==> config.mk <==
export PLATFORM = asap7
export DESIGN_NAME = sc_nonoverlap_phase_gen
export DESIGN_NICKNAME = d
export VERILOG_FILES = /design/src/rtl/sc_nonoverlap_phase_gen_pkg.sv /design/src/rtl/sc_nonoverlap_phase_gen_timer.sv /design/src/rtl/sc_nonoverlap_phase_gen.sv
export SDC_FILE = /design/constraint.sdc
export NUM_CORES = 1
export LEC_CHECK = 0
export ABC_CLOCK_PERIOD_IN_PS = 1470
export BUFFER_PORTS_ARGS = -buffer_cell BUFx2_ASAP7_75t_R
export CORE_MARGIN = 2
export CORE_UTILIZATION = 45
export CORNER = TC
export DETAILED_ROUTE_END_ITERATION = 7
export PLACE_DENSITY = 0.67
export SLEW_MARGIN = 5
export SYNTH_ARGS = -nofsm -noshare
export SYNTH_HDL_FRONTEND = slang
export SYNTH_SLANG_ARGS = --single-unit
==> constraint.sdc <==
# times in ps, capacitances in fF
create_clock -name clk -period 1470 [get_ports clk]
set_input_delay 220.5 -clock clk [delete_from_list [all_inputs] [get_ports clk]]
set_output_delay 220.5 -clock clk [all_outputs]
set_load 5 [all_outputs]
==> src/rtl/sc_nonoverlap_phase_gen_pkg.sv <==
// sc_nonoverlap_phase_gen_pkg: shared types, defaults and config legality check for the phase generator
package sc_nonoverlap_phase_gen_pkg;
  typedef enum logic [2:0] {IDLE, P1, D12, P2, D21} phase_state_t;
  localparam int CNT_W_DEF = 8;
  localparam int DEAD_MIN_DEF = 1;
  typedef struct packed {
    logic [CNT_W_DEF-1:0] half_period;
    logic [CNT_W_DEF-1:0] dead_time;
    logic [CNT_W_DEF-1:0] early_lead;
  } sc_phase_cfg_t;
  function automatic logic cfg_legal(input logic [31:0] hp, input logic [31:0] dt,
                                     input logic [31:0] el, input logic [31:0] dmin);
    return (hp != 0) && (hp > el) && (dt >= dmin);
  endfunction
endpackage

==> src/rtl/sc_nonoverlap_phase_gen_timer.sv <==
// sc_nonoverlap_phase_gen_timer: loadable down-counter timing each phase state, exposes its next count
module sc_nonoverlap_phase_gen_timer #(
  parameter int CNT_W = 8
) (
  input  logic             clk,
  input  logic             rst_n,
  input  logic             i_load,
  input  logic [CNT_W-1:0] i_load_val,
  output logic             o_done,
  output logic [CNT_W-1:0] o_cnt_nxt
);
  logic [CNT_W-1:0] r_cnt;
  assign o_cnt_nxt = i_load ? i_load_val : (r_cnt != '0 ? r_cnt - CNT_W'(1) : r_cnt);
  assign o_done = r_cnt == CNT_W'(1);
  // count register: loads a duration, then counts down and parks at zero
  always_ff @(posedge clk or negedge rst_n)
    if (!rst_n) r_cnt <= '0;
    else r_cnt <= o_cnt_nxt;
endmodule

==> src/rtl/sc_nonoverlap_phase_gen.sv <==
// sc_nonoverlap_phase_gen: programmable non-overlapping two-phase clock generator with per-channel gating
module sc_nonoverlap_phase_gen
  import sc_nonoverlap_phase_gen_pkg::*;
#(
  parameter int CNT_W    = CNT_W_DEF,
  parameter int NUM_CH   = 2,
  parameter int DEAD_MIN = DEAD_MIN_DEF,
  parameter int CYC_W    = 16
) (
  input  logic              clk,
  input  logic              rst_n,
  input  logic              i_en,
  input  logic [CNT_W-1:0]  i_half_period,
  input  logic [CNT_W-1:0]  i_dead_time,
  input  logic [CNT_W-1:0]  i_early_lead,
  input  logic [NUM_CH-1:0] i_ch_mask,
  output logic [NUM_CH-1:0] o_phi1,
  output logic [NUM_CH-1:0] o_phi2,
  output logic [NUM_CH-1:0] o_phi1e,
  output logic [NUM_CH-1:0] o_phi2e,
  output logic              o_busy,
  output logic              o_cfg_err,
  output logic [CYC_W-1:0]  o_cyc_cnt
);
  phase_state_t r_state, w_nxt;
  logic [CNT_W-1:0] r_hp, r_dt, r_el, w_hp_n, w_dt_n, w_el_n, w_ld_val, w_cnt_n;
  logic [NUM_CH-1:0] r_mask, w_mask_n;
  logic w_load, w_take, w_set_err, w_inc, w_done, w_legal;

  sc_nonoverlap_phase_gen_timer #(.CNT_W(CNT_W)) u_timer (
    .clk(clk), .rst_n(rst_n), .i_load(w_load), .i_load_val(w_ld_val),
    .o_done(w_done), .o_cnt_nxt(w_cnt_n)
  );

  // next state, timer reload and shadow update; config is only sampled in IDLE and at the end of D21
  always_comb begin
    w_legal = cfg_legal(32'(i_half_period), 32'(i_dead_time), 32'(i_early_lead), 32'(DEAD_MIN));
    w_nxt = r_state;
    w_load = 1'b0;
    w_ld_val = r_hp;
    w_take = 1'b0;
    w_set_err = 1'b0;
    w_inc = 1'b0;
    case (r_state)
      IDLE: if (i_en) begin
        w_take = w_legal;
        w_set_err = !w_legal;
        w_load = w_legal;
        w_ld_val = i_half_period;
        w_nxt = w_legal ? P1 : IDLE;
      end
      P1: if (w_done) begin
        w_nxt = D12;
        w_load = 1'b1;
        w_ld_val = r_dt;
      end
      D12: if (w_done) begin
        w_nxt = P2;
        w_load = 1'b1;
      end
      P2: if (w_done) begin
        w_nxt = D21;
        w_load = 1'b1;
        w_ld_val = r_dt;
      end
      D21: if (w_done) begin
        w_inc = 1'b1;
        w_nxt = i_en ? P1 : IDLE;
        w_load = i_en;
        w_take = i_en && w_legal;
        w_set_err = i_en && !w_legal;
        w_ld_val = w_legal ? i_half_period : r_hp;
      end
      default: w_nxt = IDLE;
    endcase
    w_hp_n = w_take ? i_half_period : r_hp;
    w_dt_n = w_take ? i_dead_time : r_dt;
    w_el_n = w_take ? i_early_lead : r_el;
    w_mask_n = w_take ? i_ch_mask : r_mask;
  end

  // state, shadow config and registered phase outputs decoded from the upcoming state and count
  always_ff @(posedge clk or negedge rst_n)
    if (!rst_n) begin
      r_state <= IDLE;
      r_hp <= '0;
      r_dt <= '0;
      r_el <= '0;
      r_mask <= '0;
      o_phi1 <= '0;
      o_phi2 <= '0;
      o_phi1e <= '0;
      o_phi2e <= '0;
      o_busy <= 1'b0;
      o_cfg_err <= 1'b0;
      o_cyc_cnt <= '0;
    end else begin
      r_state <= w_nxt;
      r_hp <= w_hp_n;
      r_dt <= w_dt_n;
      r_el <= w_el_n;
      r_mask <= w_mask_n;
      o_phi1 <= w_nxt == P1 ? w_mask_n : '0;
      o_phi2 <= w_nxt == P2 ? w_mask_n : '0;
      o_phi1e <= (w_nxt == P1 && w_cnt_n > w_el_n) ? w_mask_n : '0;
      o_phi2e <= (w_nxt == P2 && w_cnt_n > w_el_n) ? w_mask_n : '0;
      o_busy <= w_nxt != IDLE;
      o_cfg_err <= w_take ? 1'b0 : (w_set_err ? 1'b1 : o_cfg_err);
      o_cyc_cnt <= o_cyc_cnt + CYC_W'(w_inc);
    end
endmodule

==> flow_metrics.env, run 1 <==
export IMPL_outcome="finished, final reports clean"
export IMPL_max_cap_viol_count=0
export IMPL_synthMostInstantiatedCell="DFFASRHQNx1"
export IMPL_nets=520
export IMPL_switching_share=0.349
export IMPL_setup_viol=0
export IMPL_clock_tree_root_cell="BUFx4"
export IMPL_grt_pass1_wl_um=1780
export IMPL_ctsHoldBuffers=0
export IMPL_cts_sinks=63
export IMPL_area_growth_pct=17.4
export IMPL_timing_final_crit_share=0.456
export IMPL_path_clk_slew_ps=21
export IMPL_antenna_cells=0
export IMPL_yosysTopAreaCellShare=0.429
export IMPL_cp_num_buf_inv=1
export IMPL_worst_path_max_fanout=52
export IMPL_tritoncts="built"
export IMPL_critPathSlowestCell="AO21x2"
export IMPL_slew_headroom=0.288
export IMPL_syn_cell_area_um2=55.7
export IMPL_cts_resized=0
export IMPL_hpwlAfterDp_um=876
export IMPL_synthDistinctLibCells=41
export IMPL_worst_slack_ps=800
export IMPL_ys_ff_latch=63
export IMPL_avgViaCountPerCell=6.64
export IMPL_p_leak_nw=45.6
export IMPL_wire_per_inst_um=1.93
export IMPL_worst_setup_path_start_kind="input port"
export IMPL_grt_max_degree=64
export IMPL_grt_pass1_vias=3550
export IMPL_drt_iter0_drc=86
export IMPL_hold_class="register to register"
export IMPL_worstMarginPinSlew_ps=228
export IMPL_syn_inst=381
export IMPL_detailed_place_area_um2=63.4
export IMPL_p_comb_frac=0.466
export IMPL_reg2reg_depth=11
export IMPL_insertion_delay_ps=62
export IMPL_final_setup_tns_ps=0
export IMPL_numCtsBuffers=9
export IMPL_synth_async_reset_ratio=1.00
export IMPL_dr_wl_m4_um=99
export IMPL_max_freq_ghz=1.49
export IMPL_grt_ovfl_total=0
export IMPL_synthFlopType="DFFASRHQNx1"
export IMPL_yosys_top_cells_count="DFFASRHQNx1 (63), INVx1 (55), NAND2x1 (34)"
export IMPL_holdPathStages=2
export IMPL_place_inst=560
export IMPL_crit_type="input port to register"
export IMPL_crit_chain="BUFx2 -> XOR2x2 -> AO221x1 -> NOR3x1 -> AOI211x1 -> AO21x2 -> NOR2x1 -> AO21x1 -> XNOR2x2 -> OR5x1 -> OAI21x1 -> AND3x1"
export IMPL_syn_area_per_cell_um2=0.146
export IMPL_p_int_mw=0.151
export IMPL_synth_area_leader_cell="DFFASRHQNx1"
export IMPL_hold_viol=0
export IMPL_p_clk_frac=0.182
export IMPL_drive_gt1_frac=0.361
export IMPL_fin_area_um2=65.4
export IMPL_drc_errors=0
export IMPL_drt_wl_total_um=1110
export IMPL_arrival_ps=713
export IMPL_yosys_top_cells_area="DFFASRHQNx1 (43%), NAND2x1 (5.3%), OA21x2 (5.3%)"
export IMPL_port_buffers=54
export IMPL_rows=40
export IMPL_m3_length_um=551
export IMPL_end_kind="register"
export IMPL_place_ws_ps=743
export IMPL_slew_violations=0
export IMPL_final_util=0.547
export IMPL_ys_seq_area_frac=0.429
export IMPL_wl_m2_um=426
export IMPL_worstPathRequired_ps=1513
export IMPL_ios=55
export IMPL_start_util=0.466
export IMPL_die_height_um=15.1
export IMPL_powerDensity_nw_per_um2=3560
export IMPL_cts_buffer_depth=2
export IMPL_cp_num_cells=12
export IMPL_min_period_ps=670
export IMPL_cp_slowest_stage_delay_ps=123
export IMPL_ir_drop_v=0.00150
export IMPL_vias=3824
export IMPL_yosys_warnings=1
export IMPL_power_frac_seq=0.352
export IMPL_dieArea_um2=229
export IMPL_dr_pass1_iters=2
export IMPL_path_delay_family="compound AO/OA/AOI/OAI gates"
export IMPL_fin_skew_ps=3.45
export IMPL_grtUsageTotal=0.0604
export IMPL_fin_cells=576
export IMPL_core_area_um2=120
export IMPL_fillCellCount=628
export IMPL_gp_routability_congestion=0.549
export IMPL_rsz0062_at_grt="false"
export IMPL_postCtsSetupBuffers=0
export IMPL_postRouteAntennaNets=0
export IMPL_die_w_um=15.1
export IMPL_p_sw_mw=0.0813
export IMPL_h_tree_depth=3
-- final timing paths --
path | start | endpoint | slack, ps
worst max-delay path | i_half_period[7] | o_phi1e[0]$_DFF_PN0_ | 800
worst min-delay path | o_cyc_cnt[15]$_DFF_PN0_ | o_cyc_cnt[15]$_DFF_PN0_ | 65
worst max register to register | u_timer.r_cnt[7]$_DFF_PN0_ | o_phi1e[0]$_DFF_PN0_ | 889
worst min register to register | o_cyc_cnt[15]$_DFF_PN0_ | o_cyc_cnt[15]$_DFF_PN0_ | 65
max in group asynchronous | rst_n | r_dt[4]$_DFFE_PN0P_ | 1219
min in group asynchronous | rst_n | o_cyc_cnt[1]$_DFF_PN0_ | 198
-- power by group through the flow --
stage | logic, mW | clock network [mW] | registers (mW)
4_1_cts | 0.108 | 0.0427 | 0.0820
3_5_place_dp | 0.108 | 0 | 0.0834
6_report | 0.108 | 0.0424 | 0.0819
2_1_floorplan | 0.0992 | 0 | 0.0816
5_1_grt | 0.113 | 0.0448 | 0.0831
3_3_place_gp | 0.107 | 0 | 0.0833
-- sequential cells by signal, indices dropped and copies added (netlist names), 3 cells and up --
register and cells:
o_cyc_cnt 16, r_hp 8, u_timer.r_cnt 8, r_el 8, r_dt 8, r_state 3
-- layout make-up --
class / count / area [um^2] / area share
repair buffers: 55 / 4.02 / 0.0616
tie cells: 63 / 2.76 / 0.0421
clock buffers: 15 / 1.92 / 0.0294
multi-input cells: 243 / 27.9 / 0.427
flip-flops and latches: 63 / 23.9 / 0.365
inverters: 56 / 2.46 / 0.0377
well taps: 80 / 2.33 / 0.0357
clock inverters: 1 / 0.0729 / 0.00112
-- per-layer routing --
layer / share of wire / track usage / up-vias
M2: 0.38 / 0.131 / 2139
M5: 0.032 / 0.0205 / 0
M6: 0 / 0 / 0
M7: 0 / 0 / -
M3: 0.50 / 0.120 / 203
M4: 0.089 / 0.0227 / 38
M1: - / - / 1444
-- worst reg2reg max path, delay by kind of cell, from the launching register on --
family                    cells  stage delay [ps]
AOI/OAI and AO/OA             4              193
xor gates and xnor gates      1               37
DFF                           1               80
and+or+nand+nor               6              254
-- stage by stage --
step | power, mW | hold WS [ps]
CTS | 0.233 | 65.4
floorplan | 0.181 | 66.4
global route | 0.241 | 68.4
global placement | 0.190 | 65.7
detailed placement | 0.191 | 65.6
finish | 0.233 | 64.7
-- cell usage in the layout (no fill, tap or decap), drive strengths merged, types with 3 or more instances in the layout --
master / count
XNOR2: 19
NOR2: 15
NAND2: 35
OR2: 4
AO211: 3
AOI211: 5
AND3: 14
OR3: 11
XOR2: 8
TIEHI: 63
AO221: 5
OA211: 6
INV: 57
AO21: 13
BUF: 70
OAI21: 11
OA21: 29
OA222: 5
DFFASRHQN: 63
OR4: 7
OAI22: 3
AOI21: 6
AND2: 20
MAJ: 4
-- cells by family after synthesis --
family	Yosys count	synth area share
buffers and inverters	74	0.0689
adder cells (fa/ha/maj)	4	0.00943
AO/OA/AOI/OAI	97	0.219
flip-flops	63	0.429
other	1	0.000786
AND/OR/NAND/NOR	115	0.195
XOR/XNOR	27	0.0781
No activity file was read; power rests on OpenSTA's default activity.
==> run 2, diff against run 1 <==
--- a/config.mk
+++ b/config.mk
@@ -5,7 +5,7 @@
 export SDC_FILE = /design/constraint.sdc
 export NUM_CORES = 1
 export LEC_CHECK = 0
-export ABC_CLOCK_PERIOD_IN_PS = 1470
+export ABC_CLOCK_PERIOD_IN_PS = 640
 export BUFFER_PORTS_ARGS = -buffer_cell BUFx2_ASAP7_75t_R
 export CORE_MARGIN = 2
 export CORE_UTILIZATION = 45
==> constraint.sdc (replaced) <==
# times in ps, capacitances in fF
create_clock -name clk -period 640 [get_ports clk]
set_input_delay 96 -clock clk [delete_from_list [all_inputs] [get_ports clk]]
set_output_delay 96 -clock clk [all_outputs]
set_load 5 [all_outputs]
==> run 2 against run 1 <==
Die area did not move. Largest power group unchanged. Clock power rose by 100%. Register-to-register slack got worse by 810 ps. Critical endpoint is now o_cyc_cnt[15]$_DFF_PN0_. Worst setup slack got worse by 720 ps. Highest routed layer unchanged. Critical path type is now register to register.
==> flow_metrics.env, run 2 (synthesis results as in run 1) <==
export IMPL_outcome="finished, final reports clean"
export IMPL_worst_setup_path_start_kind="register"
export IMPL_gp_routability_congestion=0.566
export IMPL_grt_pass1_vias=3559
export IMPL_switching_share=0.363
export IMPL_worst_slack_ps=78.8
export IMPL_grt_max_degree=64
export IMPL_path_clk_slew_ps=22
export IMPL_vias=3752
export IMPL_antenna_cells=0
export IMPL_numCtsBuffers=9
export IMPL_area_growth_pct=17.3
export IMPL_p_sw_mw=0.190
export IMPL_drive_gt1_frac=0.363
export IMPL_grt_ovfl_total=0
export IMPL_worstPathRequired_ps=683
export IMPL_fillCellCount=665
export IMPL_mostFrequentLayoutCells="DFFASRHQNx1 (63), TIEHIx1 (63), INVx1 (55), BUFx2 (55), NAND2x1 (34)"
export IMPL_rsz0062_at_grt="false"
export IMPL_arrival_ps=605
export IMPL_dieArea_um2=229
export IMPL_hpwlAfterDp_um=877
export IMPL_drt_wl_total_um=1100
export IMPL_place_inst=562
export IMPL_cts_buffer_depth=2
export IMPL_cts_sinks=63
export IMPL_slew_violations=0
export IMPL_die_w_um=15.1
export IMPL_insertion_delay_ps=62
export IMPL_rows=40
export IMPL_clock_tree_root_cell="BUFx4"
export IMPL_multi_input_area_um2=27.9
export IMPL_start_util=0.466
export IMPL_slew_headroom=0.394
export IMPL_nets=522
export IMPL_setup_viol=0
export IMPL_die_height_um=15.1
export IMPL_powerDensity_nw_per_um2=8030
export IMPL_min_period_ps=561
export IMPL_p_clk_frac=0.164
export IMPL_dr_pass1_iters=2
export IMPL_p_comb_frac=0.475
export IMPL_largest_register="o_cyc_cnt"
export IMPL_crit_type="register to register"
export IMPL_postRouteAntennaNets=0
export IMPL_drc_errors=0
export IMPL_ios=55
export IMPL_wire_per_inst_um=1.90
export IMPL_grt_pass1_wl_um=1770
export IMPL_cts_resized=0
export IMPL_grtUsageTotal=0.0592
export IMPL_core_area_um2=120
export IMPL_final_setup_tns_ps=0
export IMPL_fin_skew_ps=3.97
export IMPL_p_int_mw=0.334
export IMPL_end_kind="register"
export IMPL_worstMarginPinSlew_ps=194
export IMPL_hold_class="input port to register"
export IMPL_fin_cells=578
export IMPL_timing_final_crit_share=0.877
export IMPL_p_leak_nw=45.5
export IMPL_ctsHoldBuffers=0
export IMPL_power_frac_seq=0.361
export IMPL_ff_latch_area_um2=23.9
export IMPL_fin_area_um2=65.3
export IMPL_port_buffers=54
export IMPL_max_cap_viol_count=0
export IMPL_avgViaCountPerCell=6.49
export IMPL_hold_viol=0
export IMPL_worst_path_max_fanout=14
export IMPL_detailed_place_area_um2=63.6
export IMPL_ir_drop_v=0.00287
export IMPL_h_tree_depth=3
export IMPL_postCtsSetupBuffers=0
export IMPL_final_util=0.546
export IMPL_tritoncts="built"
export IMPL_drt_iter0_drc=114
export IMPL_largest_reg_flops=16
export IMPL_max_freq_ghz=1.78
export IMPL_place_ws_ps=59.8
==> run 2: final timing paths <==
check / to / cells after the start / from / slack, ps
min reg2reg: o_cyc_cnt[15]$_DFF_PN0_ / 2 / o_cyc_cnt[15]$_DFF_PN0_ / 65
max reg2reg: o_cyc_cnt[15]$_DFF_PN0_ / 12 / u_timer.r_cnt[7]$_DFF_PN0_ / 79
min: r_dt[3]$_DFFE_PN0P_ / 2 / i_dead_time[3] / 56
max in group asynchronous: r_hp[7]$_DFFE_PN0P_ / 2 / rst_n / 518
min in group asynchronous: o_cyc_cnt[1]$_DFF_PN0_ / 2 / rst_n / 75
max: o_cyc_cnt[15]$_DFF_PN0_ / 12 / u_timer.r_cnt[7]$_DFF_PN0_ / 79
==> run 2: power groups by stage <==
| stage | logic [mW] | registers, mW | clock network, mW |
|---|---|---|---|
| floorplan | 0.228 | 0.187 | 0 |
| global placement | 0.247 | 0.192 | 0 |
| detailed placement | 0.249 | 0.192 | 0 |
| CTS | 0.250 | 0.189 | 0.0874 |
| global route | 0.261 | 0.192 | 0.0920 |
| finish | 0.249 | 0.189 | 0.0860 |
==> run 2: per-stage QoR <==
| stage | total power, mW | hold slack [ps] |
|---|---|---|
| 5_1_grt | 0.545 | 50.8 |
| 3_3_place_gp | 0.439 | 65.6 |
| 2_1_floorplan | 0.415 | 66.4 |
| 3_5_place_dp | 0.441 | 66.1 |
| 6_report | 0.524 | 56.0 |
| 4_1_cts | 0.527 | 54.5 |
==> run 2: routing by layer <==
metal	track usage	vias to the layer above	wire length, um
M1	-	1447	-
M2	0.128	2089	422
M3	0.120	184	550
M4	0.0230	32	88
M5	0.0175	0	35
M6	0	0	0
M7	0	-	0
==> run 2: cell type report <==
type                       count  area share
clock buffer                  12      0.0214
inverter                      56      0.0377
sequential                    63       0.366
tie                           63      0.0422
tap                           80      0.0357
multi-input combinational    243       0.428
timing repair buffer          57      0.0643
clock inverter                 4     0.00491
==> run 2: critical path, cell delays in order, from the launching register on <==
cell and delay, ps:
DFFASRHQNx1 82, AND4x1 46, AND5x2 67, AND2x4 31
NAND2x2 12, OR4x1 43, OR2x2 30, OR3x1 42
OR3x1 44, OR3x1 44, OR3x1 44, OR3x1 40
XNOR2x1 14
